## config.mk

```make
export PLATFORM = asap7
export DESIGN_NAME = mxv_engine_param
export DESIGN_NICKNAME = d
export VERILOG_FILES = /design/src/rtl/mxv_pkg.sv /design/src/rtl/mxv_result_fifo.sv /design/src/rtl/mxv_engine_param.sv
export SDC_FILE = /design/constraint.sdc
export NUM_CORES = 1
export LEC_CHECK = 0
export ABC_AREA = 1
export ABC_CLOCK_PERIOD_IN_PS = 810
export BUFFER_PORTS_ARGS = -buffer_cell BUFx2_ASAP7_75t_R
export CORE_UTILIZATION = 40
export CORNER = BC
export CTS_CLUSTER_SIZE = 40
export DETAILED_ROUTE_END_ITERATION = 12
export PLACE_DENSITY = 0.65
export SLEW_MARGIN = 20
export SYNTH_ARGS = -nofsm -noshare
export SYNTH_HDL_FRONTEND = slang
export SYNTH_HIERARCHICAL = 1
export SYNTH_MINIMUM_KEEP_SIZE = 0
export SYNTH_SLANG_ARGS = --single-unit
```

## constraint.sdc

```tcl
# times in ps, capacitances in fF
create_clock -name clk -period 810 [get_ports clk]
set_input_delay 40.5 -clock clk [delete_from_list [all_inputs] [get_ports clk]]
set_output_delay 40.5 -clock clk [all_outputs]
set_load 0.5 [all_outputs]
```

## src/rtl/mxv_pkg.sv

```systemverilog
// Shared types and defaults for the mxv matrix-vector engine.
package mxv_pkg;

  localparam int MXV_N     = 4;
  localparam int MXV_LANES = 2;
  localparam int MXV_DW    = 8;
  localparam int MXV_RW    = 2 * MXV_DW + $clog2(MXV_N);

  typedef logic [MXV_DW-1:0] mxv_elem_t;
  typedef logic [MXV_RW-1:0] mxv_result_t;

  typedef enum logic [2:0] {
    ST_IDLE,
    ST_LOAD_M,
    ST_LOAD_V,
    ST_COMPUTE,
    ST_WRITE
  } mxv_eng_state_e;

endpackage

```

## src/rtl/mxv_result_fifo.sv

```systemverilog
// Result FIFO with registered storage; out data reads as zero while empty.
module mxv_result_fifo
  import mxv_pkg::*;
#(
  parameter int W     = MXV_RW,
  parameter int DEPTH = 8
) (
  input  logic         clk,
  input  logic         rst,
  input  logic         push,
  input  logic [W-1:0] push_data,
  input  logic         pop,
  output logic         full,
  output logic         empty,
  output logic [W-1:0] pop_data
);

  localparam int AW   = (DEPTH > 1) ? $clog2(DEPTH) : 1;
  localparam int CNTW = $clog2(DEPTH + 1);

  logic [W-1:0]    mem_q [DEPTH];
  logic [AW-1:0]   wr_ptr_q, wr_ptr_d, rd_ptr_q, rd_ptr_d;
  logic [CNTW-1:0] count_q, count_d;
  logic            do_push, do_pop;

  assign full     = (count_q == CNTW'(DEPTH));
  assign empty    = (count_q == '0);
  assign do_push  = push && !full;
  assign do_pop   = pop && !empty;
  assign pop_data = empty ? '0 : mem_q[rd_ptr_q];

  always_comb begin
    wr_ptr_d = wr_ptr_q;
    rd_ptr_d = rd_ptr_q;
    count_d  = count_q;
    if (do_push) wr_ptr_d = wr_ptr_q + AW'(1);
    if (do_pop)  rd_ptr_d = rd_ptr_q + AW'(1);
    case ({do_push, do_pop})
      2'b10:   count_d = count_q + CNTW'(1);
      2'b01:   count_d = count_q - CNTW'(1);
      default: count_d = count_q;
    endcase
  end

  always_ff @(posedge clk) begin
    if (rst) begin
      wr_ptr_q <= '0;
      rd_ptr_q <= '0;
      count_q  <= '0;
    end else begin
      wr_ptr_q <= wr_ptr_d;
      rd_ptr_q <= rd_ptr_d;
      count_q  <= count_d;
    end
  end

  always_ff @(posedge clk) begin
    if (do_push) mem_q[wr_ptr_q] <= push_data;
  end

endmodule

```

## src/rtl/mxv_engine_param.sv

```systemverilog
// Byte-serial matrix-vector engine: loads M and v, computes y = M*v on LANES MAC lanes.
// state      | meaning
// IDLE       | waiting for header byte N_act
// LOAD_M     | storing N_act*N_act matrix bytes, row-major
// LOAD_V     | storing N_act vector bytes
// COMPUTE    | one MAC per lane per cycle over k = 0..N_act-1
// WRITE      | pushing valid lane results of the group into the FIFO
module mxv_engine_param
  import mxv_pkg::*;
#(
  parameter int N     = MXV_N,
  parameter int LANES = MXV_LANES,
  parameter int DW    = MXV_DW,
  parameter int DEPTH = 8,
  parameter int RW    = 2 * DW + $clog2(N)
) (
  input  logic          clk,
  input  logic          rst,
  input  logic          rcv,
  input  logic [DW-1:0] data,
  input  logic          out_ready,
  output logic          out_valid,
  output logic [RW-1:0] out_data,
  output logic          busy,
  output logic          done,
  output logic          error
);

  localparam int CW = $clog2(N + 1);
  localparam int IW = (N > 1) ? $clog2(N) : 1;
  localparam int LW = (LANES > 1) ? $clog2(LANES) : 1;

  mxv_eng_state_e state_q, state_d;
  logic [CW-1:0]  n_act_q, n_act_d, r_q, r_d, c_q, c_d, k_q, k_d, g_q, g_d;
  logic [LW-1:0]  lane_q, lane_d;
  logic           busy_q, busy_d, done_q, done_d, error_q, error_d;

  logic [DW-1:0]  mat_q [N][N];
  logic [DW-1:0]  vec_q [N];
  logic           mat_we, vec_we, header_ok;
  logic [CW-1:0]  n_last, row_base, wr_row;
  logic [RW-1:0]  lane_res [LANES];
  logic           fifo_push, fifo_full, fifo_empty;

  assign header_ok = (data != '0) && (int'(data) <= N);
  assign n_last    = n_act_q - CW'(1);
  assign row_base  = g_q * CW'(LANES);
  assign wr_row    = row_base + CW'(lane_q);

  always_comb begin
    state_d   = state_q;
    n_act_d   = n_act_q;
    r_d       = r_q;
    c_d       = c_q;
    k_d       = k_q;
    g_d       = g_q;
    lane_d    = lane_q;
    done_d    = 1'b0;
    error_d   = 1'b0;
    mat_we    = 1'b0;
    vec_we    = 1'b0;
    fifo_push = 1'b0;
    case (state_q)
      ST_IDLE: if (rcv) begin
        if (header_ok) begin
          n_act_d = CW'(data);
          r_d     = '0;
          c_d     = '0;
          state_d = ST_LOAD_M;
        end else begin
          error_d = 1'b1;
        end
      end
      ST_LOAD_M: if (rcv) begin
        mat_we = 1'b1;
        if (c_q == n_last) begin
          c_d = '0;
          if (r_q == n_last) begin
            r_d     = '0;
            state_d = ST_LOAD_V;
          end else begin
            r_d = r_q + CW'(1);
          end
        end else begin
          c_d = c_q + CW'(1);
        end
      end
      ST_LOAD_V: if (rcv) begin
        vec_we = 1'b1;
        if (c_q == n_last) begin
          c_d     = '0;
          g_d     = '0;
          k_d     = '0;
          state_d = ST_COMPUTE;
        end else begin
          c_d = c_q + CW'(1);
        end
      end
      ST_COMPUTE: begin
        error_d = rcv;
        if (k_q == n_last) begin
          k_d     = '0;
          lane_d  = '0;
          state_d = ST_WRITE;
        end else begin
          k_d = k_q + CW'(1);
        end
      end
      ST_WRITE: begin
        error_d = rcv;
        // Full is judged before any same-cycle pop, so a full FIFO always stalls here.
        if (!fifo_full) begin
          fifo_push = 1'b1;
          if (wr_row == n_last) begin
            done_d  = 1'b1;
            state_d = ST_IDLE;
          end else if (lane_q == LW'(LANES - 1)) begin
            g_d     = g_q + CW'(1);
            k_d     = '0;
            state_d = ST_COMPUTE;
          end else begin
            lane_d = lane_q + LW'(1);
          end
        end
      end
      default: state_d = ST_IDLE;
    endcase
    busy_d = (state_d != ST_IDLE);
  end

  always_ff @(posedge clk) begin
    if (rst) begin
      state_q <= ST_IDLE;
      n_act_q <= '0;
      r_q     <= '0;
      c_q     <= '0;
      k_q     <= '0;
      g_q     <= '0;
      lane_q  <= '0;
      busy_q  <= 1'b0;
      done_q  <= 1'b0;
      error_q <= 1'b0;
    end else begin
      state_q <= state_d;
      n_act_q <= n_act_d;
      r_q     <= r_d;
      c_q     <= c_d;
      k_q     <= k_d;
      g_q     <= g_d;
      lane_q  <= lane_d;
      busy_q  <= busy_d;
      done_q  <= done_d;
      error_q <= error_d;
    end
  end

  always_ff @(posedge clk) begin
    if (mat_we) mat_q[r_q[IW-1:0]][c_q[IW-1:0]] <= data;
    if (vec_we) vec_q[c_q[IW-1:0]] <= data;
  end

  // Lanes past N_act still accumulate stale data; WRITE never pushes them.
  for (genvar j = 0; j < LANES; j++) begin : g_lane
    logic [IW-1:0] row;
    logic [RW-1:0] prod, acc_q, acc_d;

    assign row  = row_base[IW-1:0] + IW'(j);
    assign prod = RW'(mat_q[row][k_q[IW-1:0]]) * RW'(vec_q[k_q[IW-1:0]]);

    always_comb begin
      acc_d = acc_q;
      if (state_q == ST_COMPUTE) acc_d = ((k_q == '0) ? '0 : acc_q) + prod;
    end

    always_ff @(posedge clk) begin
      if (rst) acc_q <= '0;
      else     acc_q <= acc_d;
    end

    assign lane_res[j] = acc_q;
  end

  mxv_result_fifo #(.W(RW), .DEPTH(DEPTH)) u_fifo (
    .clk       (clk),
    .rst       (rst),
    .push      (fifo_push),
    .push_data (lane_res[lane_q]),
    .pop       (out_valid && out_ready),
    .full      (fifo_full),
    .empty     (fifo_empty),
    .pop_data  (out_data)
  );

  assign out_valid = !fifo_empty;
  assign busy      = busy_q;
  assign done      = done_q;
  assign error     = error_q;

endmodule

```

==> results by stage, run 1 <==
Routing:
- The vias per cell is 7.50.
- The detail route stage leaves a number of antenna-violating nets equal to 0.
- For this run, the detailed router's first-pass iteration total came to 4.
- For this block, the routed nets add up to around 7 mm of wire.
- For this run, design rule violations remaining after detail routing come to 0.
- The number of vias after detailed routing is 22300.
- The detail-routed net length per standard cell is 2.34 um.
- The detailed router finished its first iteration with 465 violations.

STA:
- Setup violations remaining at the end of the flow were counted as 0.
- Setup repair after global routing left no endpoint under its margin.
- The final-report max-slew violation count is 0.
- For this run, the top clock speed supported by timing is about 1.5 GHz.
- The worst path uses between 80% and 90% of the clock period.
- The total count of hold-check failures in the final report is 0.
- The worst clock skew is 9.82 ps.
- The headroom to the max-slew limit is 29.1%.
- Adding up every negative setup slack in the final design gives 0 ps.
- For the pin with the worst max-slew slack, the measured transition is roughly 230 ps.
- The clock period could shrink to 688 ps.

Logic synthesis:
- Each instance of the synthesized netlist takes up on average 0.122 um^2.
- The arithmetic-cell share of the synthesized area counting full adders, half adders and majority gates is 5.68%.
- The cell type contributing the most total cell area after synthesis is DFFHQNx1_ASAP7_75t_R.
- Synthesis produced a netlist with a net count of 2868.
- The count of cell types in the netlist is 46.
- The post-synthesis register bit count is 377.
- Ranked by total cell area, the synthesized netlist is headed by DFFHQNx1_ASAP7_75t_R 32%, NAND2x1_ASAP7_75t_R 10%, AO21x1_ASAP7_75t_R 9.7%.
- The number of instances in the synthesized netlist is around 2800.
- The post-synthesis sequential area ratio is 32.5%.
- The top cell type's share of synthesized area is 32.5%.
- The area share of and/or/nand/nor cells after synthesis is ~23%.
- The combinational family with the most area after synthesis is compound AO/OA/AOI/OAI gates.
- The combined area of all synthesized cells is approximately 340 um^2.
- After Yosys synthesis, XOR and XNOR cells account for roughly 5.5% of the synthesized area.
- The Yosys warning count is 33.
- The post-synthesis compound-gate area fraction is 25.9%.

CTS:
- The number of CTS-inserted buffers is 21.
- The clock latency reported for the late side of the worst-skew pair is between 70 and 80 ps.
- The number of buffers between clock root and the deepest sink is 3.
- CTS built an H-tree with a depth of 1.
- The TritonCTS clock tree is built.
- The buffers inserted during post-CTS setup optimization is 0.
- After clock tree synthesis, the clock-pin slew on the worst setup and hold paths is around 15 ps.
- CTS saw ~380 sinks.
- Buffers inserted to repair hold after CTS numbered 2.
- The number of gates resized after CTS was 0.
- The root cell of the clock tree is BUFx8_ASAP7_75t_R.

Min path:
- In this run the worst hold path is classified as input port to register.
- The worst hold endpoint is mat_q[1][16]$_DFFE_PP_.
- The origin of the worst min-delay path is data[0].
- The cell depth of the worst min-delay path is 2.

Critical path:
- Among all stages on the critical path, the largest delay is contributed by DFFHQNx1_ASAP7_75t_R.
- The worst setup path is of the register to register kind.
- The endpoint kind of the worst setup timing path is a register.
- The worst setup path is launched from a register.
- The reg-to-reg setup timing slack is around 120 ps.
- The longest individual stage delay on the worst path is 91 ps.
- Measured in cells, the most critical reg-to-reg path has a length of 27.
- The worst register-to-register path ends at g_lane[1].acc_q[16]$_SDFFE_PP0P_.
- The critical path data required time is 871 ps.
- The arrival time of data at the critical path endpoint is 749 ps.
- Along the worst path, the maximum fanout reaches 16.
- The critical register-to-register path startpoint is k_q[1]$_SDFFE_PP0P_.
- Among cell families on the critical path, the largest total delay comes from compound AO/OA/AOI/OAI gates.
- Together, buffers and inverters on the worst path number 5.

GRT:
- The pin count of the biggest net entering global routing is 74.
- The overall overflow remaining after global route is 0.
- The overall routing resource usage is about 8.6%.
- The number of global-route vias before repair is 20400.
- The wire length of the first global-routing pass is between 10 and 15 mm.

Placed design:
- At the end of routability-driven placement, the weighted congestion stood at 0.583.
- The post-DP HPWL is 4.86 mm.
- Port buffering added 33 buffers.

Layout:
- Leaving out fill and tap cells, the most frequent cells in the layout are 388 x NAND2x1_ASAP7_75t_R, 377 x DFFHQNx1_ASAP7_75t_R, 375 x AO21x1_ASAP7_75t_R.
- The multi-input combinational cell area is 204 um^2.
- The fraction of layout cells with a size suffix above 1 is 24.2%.
- The number of antenna repair diodes is 0.
- The area occupied by registers is around 110 um^2.
- The filler cells instantiated in the layout total approximately 4000.
- The final layout contains 2790 nets.
- Leaving out fill and tap cells, the most frequent cell in the layout is NAND2x1_ASAP7_75t_R.
- From synthesis to final layout, the design area changed by 2.59%.

Die:
- The floorplan step defined a die boundary enclosing 967 um^2.
- The die span in x is 31.1 um.
- For this design the top-level I/O count stands at 34.
- The initial core utilization is 40.3%.
- After floorplanning, the core was sized to cover 839 um^2.
- The overall die height is between 30 and 40 um.
- The floorplan has 107 rows.

Flow run:
- Max-cap violations in this run came to 0.

Run status:
- The run finished with clean final reports.
layer usage:
layer	global-route usage (%)	wire length, um	vias up
M4	1.06	483	72
M2	21.0	2880	12600
M7	0	0	-
M5	0.753	84	2
M3	18.3	3510	1005
M1	-	-	8573
M6	0	0	0
flip-flops by register name, summed over array words and instances, names as in the netlist, 4 cells and up, named ones only:
register	cells
vec_q	32
g_lane.acc_q	36
mat_q	128
u_fifo/count_q	4
u_fifo/mem_q	144
synth_stat cells, drive strengths merged:
cell    instances
DFFHQN        377
OA22            3
FA             91
OA211          21
AOI221          1
AND4            2
OR4             4
OAI21          75
MAJ             5
BUF           147
AO32           11
OR5             1
AOI21          99
NAND2         398
AND2          111
OR2             5
XOR2           89
OA21          279
AO22            1
OA31            1
AO21          376
AO221           1
AOI22           2
NAND3           6
NOR2          287
AND3           64
OR3             1
XNOR2          26
INV           275
OAI22           3
AOI211          3
stage by stage:
| step | utilization, % | hold slack (ps) | area (um^2) | worst slack [ps] | cells |
|---|---|---|---|---|---|
| 6_report | 41.4 | 5.76 | 347 | 122 | 2969 |
| 3_3_place_gp | 40.2 | 39.2 | 337 | 129 | 2930 |
| 2_1_floorplan | - | 36.8 | 339 | 189 | 2765 |
| 4_1_cts | 41.4 | 2.43 | 347 | 127 | 2969 |
| 3_5_place_dp | 40.2 | 39.5 | 337 | 128 | 2930 |
| 5_1_grt | 41.4 | 2.99 | 347 | 95.6 | 2969 |
kinds of logic after synthesis:
kind of cell / count (synthesis)
buffers and inverters: 422
DFF: 377
and+or+nand+nor: 879
xor gates and xnor gates: 115
AOI/OAI and AO/OA: 876
adders and majority gates: 96
how the worst max path moves through the flow:
stage | start | endpoint | slack, ps | cells past startpoint
6_report | k_q[1]$_SDFFE_PP0P_ | g_lane[1].acc_q[16]$_SDFFE_PP0P_ | 122 | 27
2_1_floorplan | k_q[0]$_SDFFE_PP0P_ | g_lane[1].acc_q[16]$_SDFFE_PP0P_ | 189 | 28
4_1_cts | k_q[0]$_SDFFE_PP0P_ | g_lane[1].acc_q[16]$_SDFFE_PP0P_ | 127 | 28
3_5_place_dp | k_q[0]$_SDFFE_PP0P_ | g_lane[1].acc_q[16]$_SDFFE_PP0P_ | 128 | 28
3_3_place_gp | k_q[0]$_SDFFE_PP0P_ | g_lane[1].acc_q[16]$_SDFFE_PP0P_ | 129 | 28
5_1_grt | k_q[0]$_SDFFE_PP0P_ | g_lane[1].acc_q[16]$_SDFFE_PP0P_ | 96 | 28
final cells by class:
cell class,instances,share of cell area [%]
Clock inverter,6,0.323
Multi-Input combinational cell,1966,58.7
Clock buffer,31,2.46
Tap cell,268,2.25
Sequential cell,377,31.7
Timing Repair Buffer,46,1.01
Inverter,275,3.60
Power of run 1 is left out: the tool's default activity adds up to more than one toggle a clock period on the data nets, which glitch-free logic cannot reach.
==> inputs of run 2 (changes only) <==
--- a/config.mk
+++ b/config.mk
@@ -6,13 +6,13 @@
 export NUM_CORES = 1
 export LEC_CHECK = 0
 export ABC_AREA = 1
-export ABC_CLOCK_PERIOD_IN_PS = 810
+export ABC_CLOCK_PERIOD_IN_PS = 580
 export BUFFER_PORTS_ARGS = -buffer_cell BUFx2_ASAP7_75t_R
 export CORE_UTILIZATION = 40
 export CORNER = BC
 export CTS_CLUSTER_SIZE = 40
 export DETAILED_ROUTE_END_ITERATION = 12
-export PLACE_DENSITY = 0.65
+export PLACE_DENSITY = 0.67
 export SLEW_MARGIN = 20
 export SYNTH_ARGS = -nofsm -noshare
 export SYNTH_HDL_FRONTEND = slang
==> constraint.sdc (replaced) <==
# times in ps, capacitances in fF
create_clock -name clk -period 580 [get_ports clk]
set_input_delay 29 -clock clk [delete_from_list [all_inputs] [get_ports clk]]
set_output_delay 29 -clock clk [all_outputs]
set_load 0.5 [all_outputs]
==> run 2 against run 1 <==
The flow now finishes with violations (negative setup slack). Critical path depth up 1. Via count up 3.2%. Global-route usage up 0.11 points. Cell count up 4.8%. Worst setup slack worse by 130 ps. First-iteration DRC count down 6.5%. Fmax up 18%. Sequential cell count unchanged. Critical endpoint is now g_lane[1].acc_q[17]$_SDFFE_PP0P_.
==> results by stage, run 2 (same netlist as run 1, synthesis figures left out) <==
Placed design:
- The final RePlAce weighted congestion is 0.591 (+1.3%).
- The number of port buffers came to 33 (unchanged).
- The post-DP HPWL is 4.94 mm (+1.6%).
- The post-placement cell count is 3013 (+2.8%).

CTS:
- The number of buffers between clock root and the deepest sink is 3 (unchanged).
- The clock-pin slew on the worst setup and hold paths came to 15 ps (about the same).
- The root cell of the clock tree is BUFx8_ASAP7_75t_R.
- The number of CTS-inserted buffers is 21 (unchanged).
- TritonCTS built the clock tree.
- The number of H-tree levels came to 1 (unchanged).
- The clock latency reported for the late side of the worst-skew pair came to 73 ps (about the same).
- The sink count of the clock tree came to 377 (unchanged).

Die:
- The core outline area is 839 um^2 (unchanged).
- The overall die area was 967 um^2 (unchanged).
- The initial core utilization is 40.3% (unchanged).
- The cell row count is 107 (unchanged).
- The die span in x is 31.1 um (unchanged).
- The overall die height is 31.1 um (unchanged).
- The number of top-level design ports was 34 (unchanged).

Routing:
- The number of DRC markers after the initial detailed-route iteration is 435 (-6.5%).
- The remaining design rule violation count was 0 (unchanged).
- The vias per cell is 7.39 (-1.5%).
- The number of vias after detailed routing came to 23000 (+3.2%).
- The detailed-route wire length is 7.06 mm (+1.4%).
- The detail-routed net length per standard cell was 2.27 um (-3.3%).
- The first-pass iteration count of the detailed router is 6 (+2).
- The number of routed nets with antenna violations is 0 (unchanged).

Critical path:
- The critical path data required time is 633 ps (-238 ps).
- The kind of launch point of the worst setup path is a register.
- The longest individual stage delay on the worst path came to 55 ps (-36 ps).
- The slowest stage of the critical path belongs to the cell DFFHQNx2_ASAP7_75t_R.
- The maximum fanout encountered on the critical timing path is 6 (-10).
- The cell with the most instances on the worst path is AO21x1_ASAP7_75t_R.
- The worst setup path is captured at a register.
- The arrival time of data at the critical path endpoint is 636 ps (-113 ps).
- The critical setup path kind is register to register.

Layout:
- The count of fill cells added during filler insertion is 3900 (-1.5%).
- The register with the most flip-flops in the final layout is u_fifo/mem_q.
- The most common library cell in the layout ignoring fill and taps is NAND2x1_ASAP7_75t_R.
- The count of nets after finishing is 2934 (+5.2%).
- The library cells used most frequently in the layout, excluding fill and tap cells, are 379 x NAND2x1_ASAP7_75t_R, 374 x DFFHQNx1_ASAP7_75t_R, 371 x AO21x1_ASAP7_75t_R.
- The filler-free cell count of the finished design is 3112 (+4.8%).
- The number of flip-flops under the largest register name is 144 (unchanged).
- The number of antenna repair diodes is 0 (unchanged).
- The multi-input combinational cell area is 205 um^2 (+0.77%).
- The fraction of layout cells with a size suffix above 1 was 29.0% (+4.8 points).
- The area occupied by registers is 110 um^2 (about the same).
- From synthesis to final layout, the design area changed by 7.22%.

Flow run:
- The count of max-cap constraint violations is 0 (unchanged).

GRT:
- The overall routing resource usage is 8.67% (+0.11 points).
- The overall overflow remaining after global route was 0 (unchanged).
- The number of global-route vias before repair came to 21100 (+3.6%).
- The pin count of the biggest net entering global routing is 74 (unchanged).
- The wire length of the first global-routing pass was 11.0 mm (+1.9%).

STA:
- The setup TNS is -4.86 ps (-4.86 ps).
- The maximum clock frequency is 1.71 GHz (+18%).
- The worst clock skew is 9.72 ps (-0.0985 ps).
- Setup repair after global routing could not meet its margin everywhere.
- The transition time at the pin with the least slew margin is 225 ps (-1.79 ps).
- The final-report max-slew violation count is 0 (unchanged).
- The time the worst path needs with I/O delays and setup is 583 ps (-104 ps).
- The final critical-path share of the clock period came to 101% (+16 points).
- The final critical-path setup slack is -3.39 ps (-126 ps).
- The headroom to the max-slew limit is 29.7% (+0.56 points).
- The number of failing setup endpoints in the final timing report was 2 (+2).
- The total count of hold-check failures in the final report was 0 (unchanged).

Min path:
- The type of the most critical hold path is input port to register.

Run status:
- The flow ran to the end, but the final reports show violations.
- The final reports fail on negative setup slack.
run 2: changes by cell type in the layout (fill, tap and decap cells not counted), moves of 6 or more:
cell	before	now
BUFx3_ASAP7_75t_R	11	112
BUFx6f_ASAP7_75t_R	0	23
NOR2x1_ASAP7_75t_R	282	270
NOR2x2_ASAP7_75t_R	5	17
NAND2x1_ASAP7_75t_R	388	379
NAND2x2_ASAP7_75t_R	10	19
BUFx2_ASAP7_75t_R	36	44
BUFx4f_ASAP7_75t_R	3	9
run 2: what timing repair did:
action	in CTS	in global routing
hold buffers	11	0
resized for setup	27	43
endpoints found under the setup margin	8	9
cloned	5	0
setup buffers	20	29
endpoints found under the hold margin	121	0
pin swaps	23	51
run 2: path summary, 6_finish.rpt:
path	cells past startpoint	to	slack, ps	startpoint
setup / recovery	28	g_lane[1].acc_q[17]$_SDFFE_PP0P_	-3	k_q[0]$_SDFFE_PP0P_
hold / removal	5	register	5	out_ready
setup reg to reg	28	g_lane[1].acc_q[17]$_SDFFE_PP0P_	-3	k_q[0]$_SDFFE_PP0P_
hold reg to reg	1	g_lane[0].acc_q[4]$_SDFFE_PP0P_	41	g_lane[0].acc_q[4]$_SDFFE_PP0P_
run 2: final cells by class:
cell class / instances / area share [%]
multi-input cells: 1966 / 56.6
flip-flops and latches: 377 / 30.3
repair buffers: 188 / 4.92
inverters: 275 / 3.47
clock buffers: 30 / 2.30
well taps: 268 / 2.15
clock inverters: 6 / 0.229
repair inverters: 2 / 0.0321
run 2: stage by stage:
stage	hold slack, ps	setup slack [ps]	util (%)	area [um^2]
after floorplan	25.3	-14.7	-	339
after global placement	41.1	-13.9	41.2	346
after detailed placement	40.9	-22.4	41.2	346
after CTS	0.291	0.0587	42.7	358
after global routing	4.14	-17.4	43.2	363
final	4.93	-3.39	43.2	363
run 2: routing by layer:
metal / routed length (um) / up-vias / part of all wire [%] / GRT usage (%)
M1: - / 8858 / - / -
M2: 2800 / 12900 / 40 / 20.8
M3: 3600 / 1099 / 51 / 18.7
M4: 522 / 88 / 7.4 / 1.02
M5: 138 / 0 / 2.0 / 1.20
M6: 0 / 0 / 0 / 0
M7: 0 / - / 0 / 0
run 2: critical path, delay by kind of cell (launching register included):
kind | cells | cell delay (ps)
simple gates | 6 | 75
flops | 1 | 55
compound gates | 8 | 130
buf+inv | 8 | 107
fa+ha+maj | 4 | 138
xor+xnor | 2 | 54
Power of run 2 is left out for the same reason.
==> inputs of run 3 (changes only) <==
--- a/config.mk
+++ b/config.mk
@@ -5,7 +5,6 @@
 export SDC_FILE = /design/constraint.sdc
 export NUM_CORES = 1
 export LEC_CHECK = 0
-export ABC_AREA = 1
 export ABC_CLOCK_PERIOD_IN_PS = 580
 export BUFFER_PORTS_ARGS = -buffer_cell BUFx2_ASAP7_75t_R
 export CORE_UTILIZATION = 40
==> run 3 against run 2 <==
The flow still finishes with violations (negative setup slack). Final area is 2.5% higher. Fmax is 8.1% lower. Synthesized cell count grew 3.5%. Clock skew grew 4.2 ps. Count of clock-buffer cells in the layout up 5. Worst setup slack worse by 52 ps. Cell count rose by 3.7%. Register-to-register slack worse by 52 ps. Synthesized area grew 2.9%. Sequential cell count stayed put.
==> results by stage, run 3 <==
Critical path:
- The arrival time of data at the critical path endpoint is 690 ps (+54 ps).
- The critical setup path kind is register to register.
- The critical path data required time came to 635 ps (+2 ps).
- The reg-to-reg setup timing slack is -55 ps (-52 ps).
- On the critical path, the stage with the largest delay is an instance of DFFHQNx1_ASAP7_75t_R.
- The cell with the most instances on the worst path is MAJx2_ASAP7_75t_R.
- The kind of launch point of the worst setup path is a register.
- The critical register-to-register path startpoint is k_q[0]$_SDFFE_PP0P_.
- The worst setup path is captured at a register.
- The maximum fanout encountered on the critical timing path came to 4 (-2).
- The depth of the most critical reg-to-reg path is 27 (-3.6%).
- The longest individual stage delay on the worst path was 51 ps (-4 ps).
- The critical register-to-register path endpoint is g_lane[1].acc_q[16]$_SDFFE_PP0P_.

Placed design:
- The post-placement cell count came to 3138 (+4.1%).
- The number of port buffers is 33 (unchanged).
- The standard cell area after detailed placement is 357 um^2 (+3.3%).
- The final RePlAce weighted congestion is 0.596 (+0.91%).
- The post-DP HPWL is 5.15 mm (+4.3%).
- The worst setup timing slack at the placement stage is -64.9 ps (-42.5 ps).

Logic synthesis:
- The net count after synthesis is 2964 (+3.3%).
- The count of cell types in the netlist is 50 (+8.7%).
- The post-synthesis register bit count was 377 (unchanged).
- The area share of and/or/nand/nor cells after synthesis is 23.5% (+0.40 points).
- The Yosys warning count is 33 (unchanged).
- The post-synthesis sequential area ratio is 31.6% (-0.92 points).
- By area the synthesized netlist is led by DFFHQNx1_ASAP7_75t_R 32%, NAND2x1_ASAP7_75t_R 6.3%, AO21x1_ASAP7_75t_R 5.7%.
- The largest total area in the synthesized netlist belongs to DFFHQNx1_ASAP7_75t_R.
- For this run, the leading register cell type out of synthesis is DFFHQNx1_ASAP7_75t_R.
- The share of the synthesized netlist area taken by xor and xnor gates is 5.78% (+0.32 points).
- The post-synthesis compound-gate area fraction was 22.7% (-3.2 points).
- The arithmetic-cell share of the synthesized area counting full adders, half adders and majority gates is 6.58% (+0.89 points).
- The combined area of all synthesized cells is 348 um^2 (+2.9%).
- The number of instances in the synthesized netlist is 2861 (+3.5%).
- By instance count, the leading cell after synthesis is DFFHQNx1_ASAP7_75t_R.
- The top cell type's share of synthesized area is 31.6% (-0.92 points).
- Sorting the synthesized cells by how often they occur yields 377 x DFFHQNx1_ASAP7_75t_R, 363 x INVx1_ASAP7_75t_R, 249 x NAND2x1_ASAP7_75t_R.
- The combinational family with the most area after synthesis is simple AND/OR/NAND/NOR gates.
- The share of flip-flops with an asynchronous set or reset was 0% (unchanged).
- The mean area per synthesized cell came to 0.122 um^2 (-0.55%).

GRT:
- The overall routing resource usage is 8.81% (+0.15 points).
- The number of global-route vias before repair is 20900 (-0.78%).
- The pin count of the biggest net entering global routing is 60 (-19%).
- The wire length of the first global-routing pass is 11.4 mm (+3.2%).
- The overall overflow remaining after global route is 0 (unchanged).

CTS:
- TritonCTS built the clock tree.
- The sink count of the clock tree is 377 (unchanged).
- The clock-pin slew on the worst setup and hold paths is 22 ps (+7 ps).
- The number of H-tree levels is 1 (unchanged).
- The number of CTS-inserted buffers is 22 (+4.8%).
- The root cell of the clock tree is BUFx8_ASAP7_75t_R.
- The clock latency reported for the late side of the worst-skew pair is 79 ps (+6 ps).
- The number of buffers between clock root and the deepest sink is 3 (unchanged).

Layout:
- The cell area after layout is 372 um^2 (+2.5%).
- The count of fill cells added during filler insertion came to 4247 (+8.9%).
- Leaving out fill and tap cells, the most frequent cell in the layout is DFFHQNx1_ASAP7_75t_R.
- Relative to the synthesized area, the layout overhead comes to 6.81%.
- The fraction of layout cells with a size suffix above 1 is 35.6% (+6.5 points).
- The number of flip-flops under the largest register name is 144 (unchanged).
- The count of nets after finishing was 3042 (+3.7%).
- The number of antenna repair diodes was 0 (unchanged).
- The register name with the most flops is u_fifo/mem_q.
- The filler-free cell count of the finished design came to 3226 (+3.7%).
- In the layout the commonest cells are 374 x DFFHQNx1_ASAP7_75t_R, 362 x INVx1_ASAP7_75t_R, 245 x NAND2x1_ASAP7_75t_R.

Flow run:
- The count of max-cap constraint violations was 0 (unchanged).

STA:
- The number of failing setup endpoints in the final timing report is 5 (+3).
- Setup repair after global routing could not meet its margin everywhere.
- The maximum clock frequency is 1.57 GHz (-8.1%).
- The final-report max-slew violation count came to 0 (unchanged).
- The headroom to the max-slew limit is 31.9% (+2.2 points).
- The transition time at the pin with the least slew margin is 218 ps (-7.03 ps).
- The total count of hold-check failures in the final report is 0 (unchanged).
- The setup TNS was -207 ps (-202 ps).
- The time the worst path needs with I/O delays and setup is 635 ps (+51.7 ps).
- The final critical-path share of the clock period is 109% (+8.9 points).
- The worst clock skew is 13.9 ps (+4.21 ps).
- The worst hold-check slack is 5.87 ps (+0.939 ps).
- The final critical-path setup slack is -55.1 ps (-51.7 ps).

Power and ir drop:
- The power per cell area is 19500 mW/mm^2.
- Across the VDD grid, the largest voltage drop is around 20000 uV.
- In this run the static leakage power is 283 nW.

Die:
- The die span in x is 31.5 um (+1.3%).
- The overall die height is 31.5 um (+1.3%).
- The core outline area is 858 um^2 (+2.2%).
- The overall die area is 993 um^2 (+2.7%).
- The initial core utilization is 40.6% (+0.26 points).
- The number of top-level design ports came to 34 (unchanged).
- The cell row count came to 108 (+0.93%).

Min path:
- The worst hold path terminates at vec_q[0][5]$_DFFE_PP_.
- The tightest min-delay check is of the input port to register type.
- In this run the most critical hold path is launched from data[5].
- The cell depth of the worst min-delay path is 3 (-2).

Routing:
- The vias per cell came to 7.30 (-1.2%).
- The number of DRC markers after the initial detailed-route iteration came to 455 (+4.6%).
- The detail-routed net length per standard cell was 2.30 um (+1.3%).
- The detailed-route wire length came to 7.41 mm (+5.0%).
- The remaining design rule violation count is 0 (unchanged).
- The number of routed nets with antenna violations was 0 (unchanged).
- The first-pass iteration count of the detailed router is 4 (-2).
- The number of vias after detailed routing came to 23500 (+2.4%).

Run status:
- The run finished, with violations left.
- The checks that failed: negative setup slack.
[run 3: cell count changes in the layout (fill, tap and decap cells not counted), sizes merged, moves of 45 or more]
cell   delta
AND3    +117
XOR2     -53
NOR2    -108
XNOR2    +63
OR3      +88
AO21     -45
OA211   +148
OAI21    -55
INV      +85
OA21    -180
BUF      +74
NAND2   -147
[run 3: metal layers]
layer  track usage (%)  vias up  wire, um
M1                   -     9313         -
M2                21.4    13200      3010
M3                19.0      936      3820
M4               0.966       70       473
M5                1.07        0       109
M6                   0        0         0
M7                   0        -         0
[run 3: final cells by class]
class	instances	area, um^2	area share, %
Clock buffer	35	9.07	2.44
Multi-Input combinational cell	1917	205	55.1
Inverter	364	16.0	4.29
Clock inverter	5	1.14	0.306
Sequential cell	377	110	29.6
Timing Repair Buffer	257	23.1	6.20
Tap cell	271	7.90	2.12
[run 3: what timing repair did]
action | CTS | global route
pin swaps | 33 | 35
hold buffers | 14 | 0
setup buffers | 20 | 12
endpoints found under the setup margin | 14 | 14
resized for setup | 6 | 22
endpoints found under the hold margin | 134 | 0
cloned | 2 | 0
[run 3: stage by stage]
stage	util (%)	total power, mW
3_5_place_dp	41.6	6.16
2_1_floorplan	-	5.65
4_1_cts	43.1	7.10
3_3_place_gp	41.6	6.14
5_1_grt	43.4	7.53
6_report	43.4	7.27
[run 3: power breakdown]
group	switching [mW]	internal, mW
sequential	0.0185	1.01
combinational	2.40	3.00
clock	0.383	0.449
[run 3: kinds of logic after synthesis]
family          after synthesis
xor+xnor                    125
flops                       377
simple gates                919
buf+inv                     567
compound gates              749
fa+ha+maj                   124
[run 3: critical path, delay by kind of cell, from the launching register on]
family	cells	cell delay [ps]
adders and majority gates	11	267
AOI/OAI and AO/OA	5	84
xor gates and xnor gates	3	83
DFF	1	51
buffers and inverters	4	57
and+or+nand+nor	4	71
[run 3: worst max path at each step]
stage	from	endpoint	cells after the start	slack [ps]
floorplan	k_q[0]$_SDFFE_PP0P_	g_lane[1].acc_q[16]$_SDFFE_PP0P_	30	-94
global placement	k_q[0]$_SDFFE_PP0P_	g_lane[1].acc_q[15]$_SDFFE_PP0P_	25	-60
detailed placement	g_q[0]$_SDFFE_PP0P_	g_lane[1].acc_q[15]$_SDFFE_PP0P_	25	-65
CTS	k_q[0]$_SDFFE_PP0P_	g_lane[1].acc_q[16]$_SDFFE_PP0P_	27	-59
global route	k_q[0]$_SDFFE_PP0P_	g_lane[1].acc_q[15]$_SDFFE_PP0P_	26	-76
finish	k_q[0]$_SDFFE_PP0P_	g_lane[1].acc_q[16]$_SDFFE_PP0P_	27	-55
Note: power is estimated with default switching activity, not from simulation.
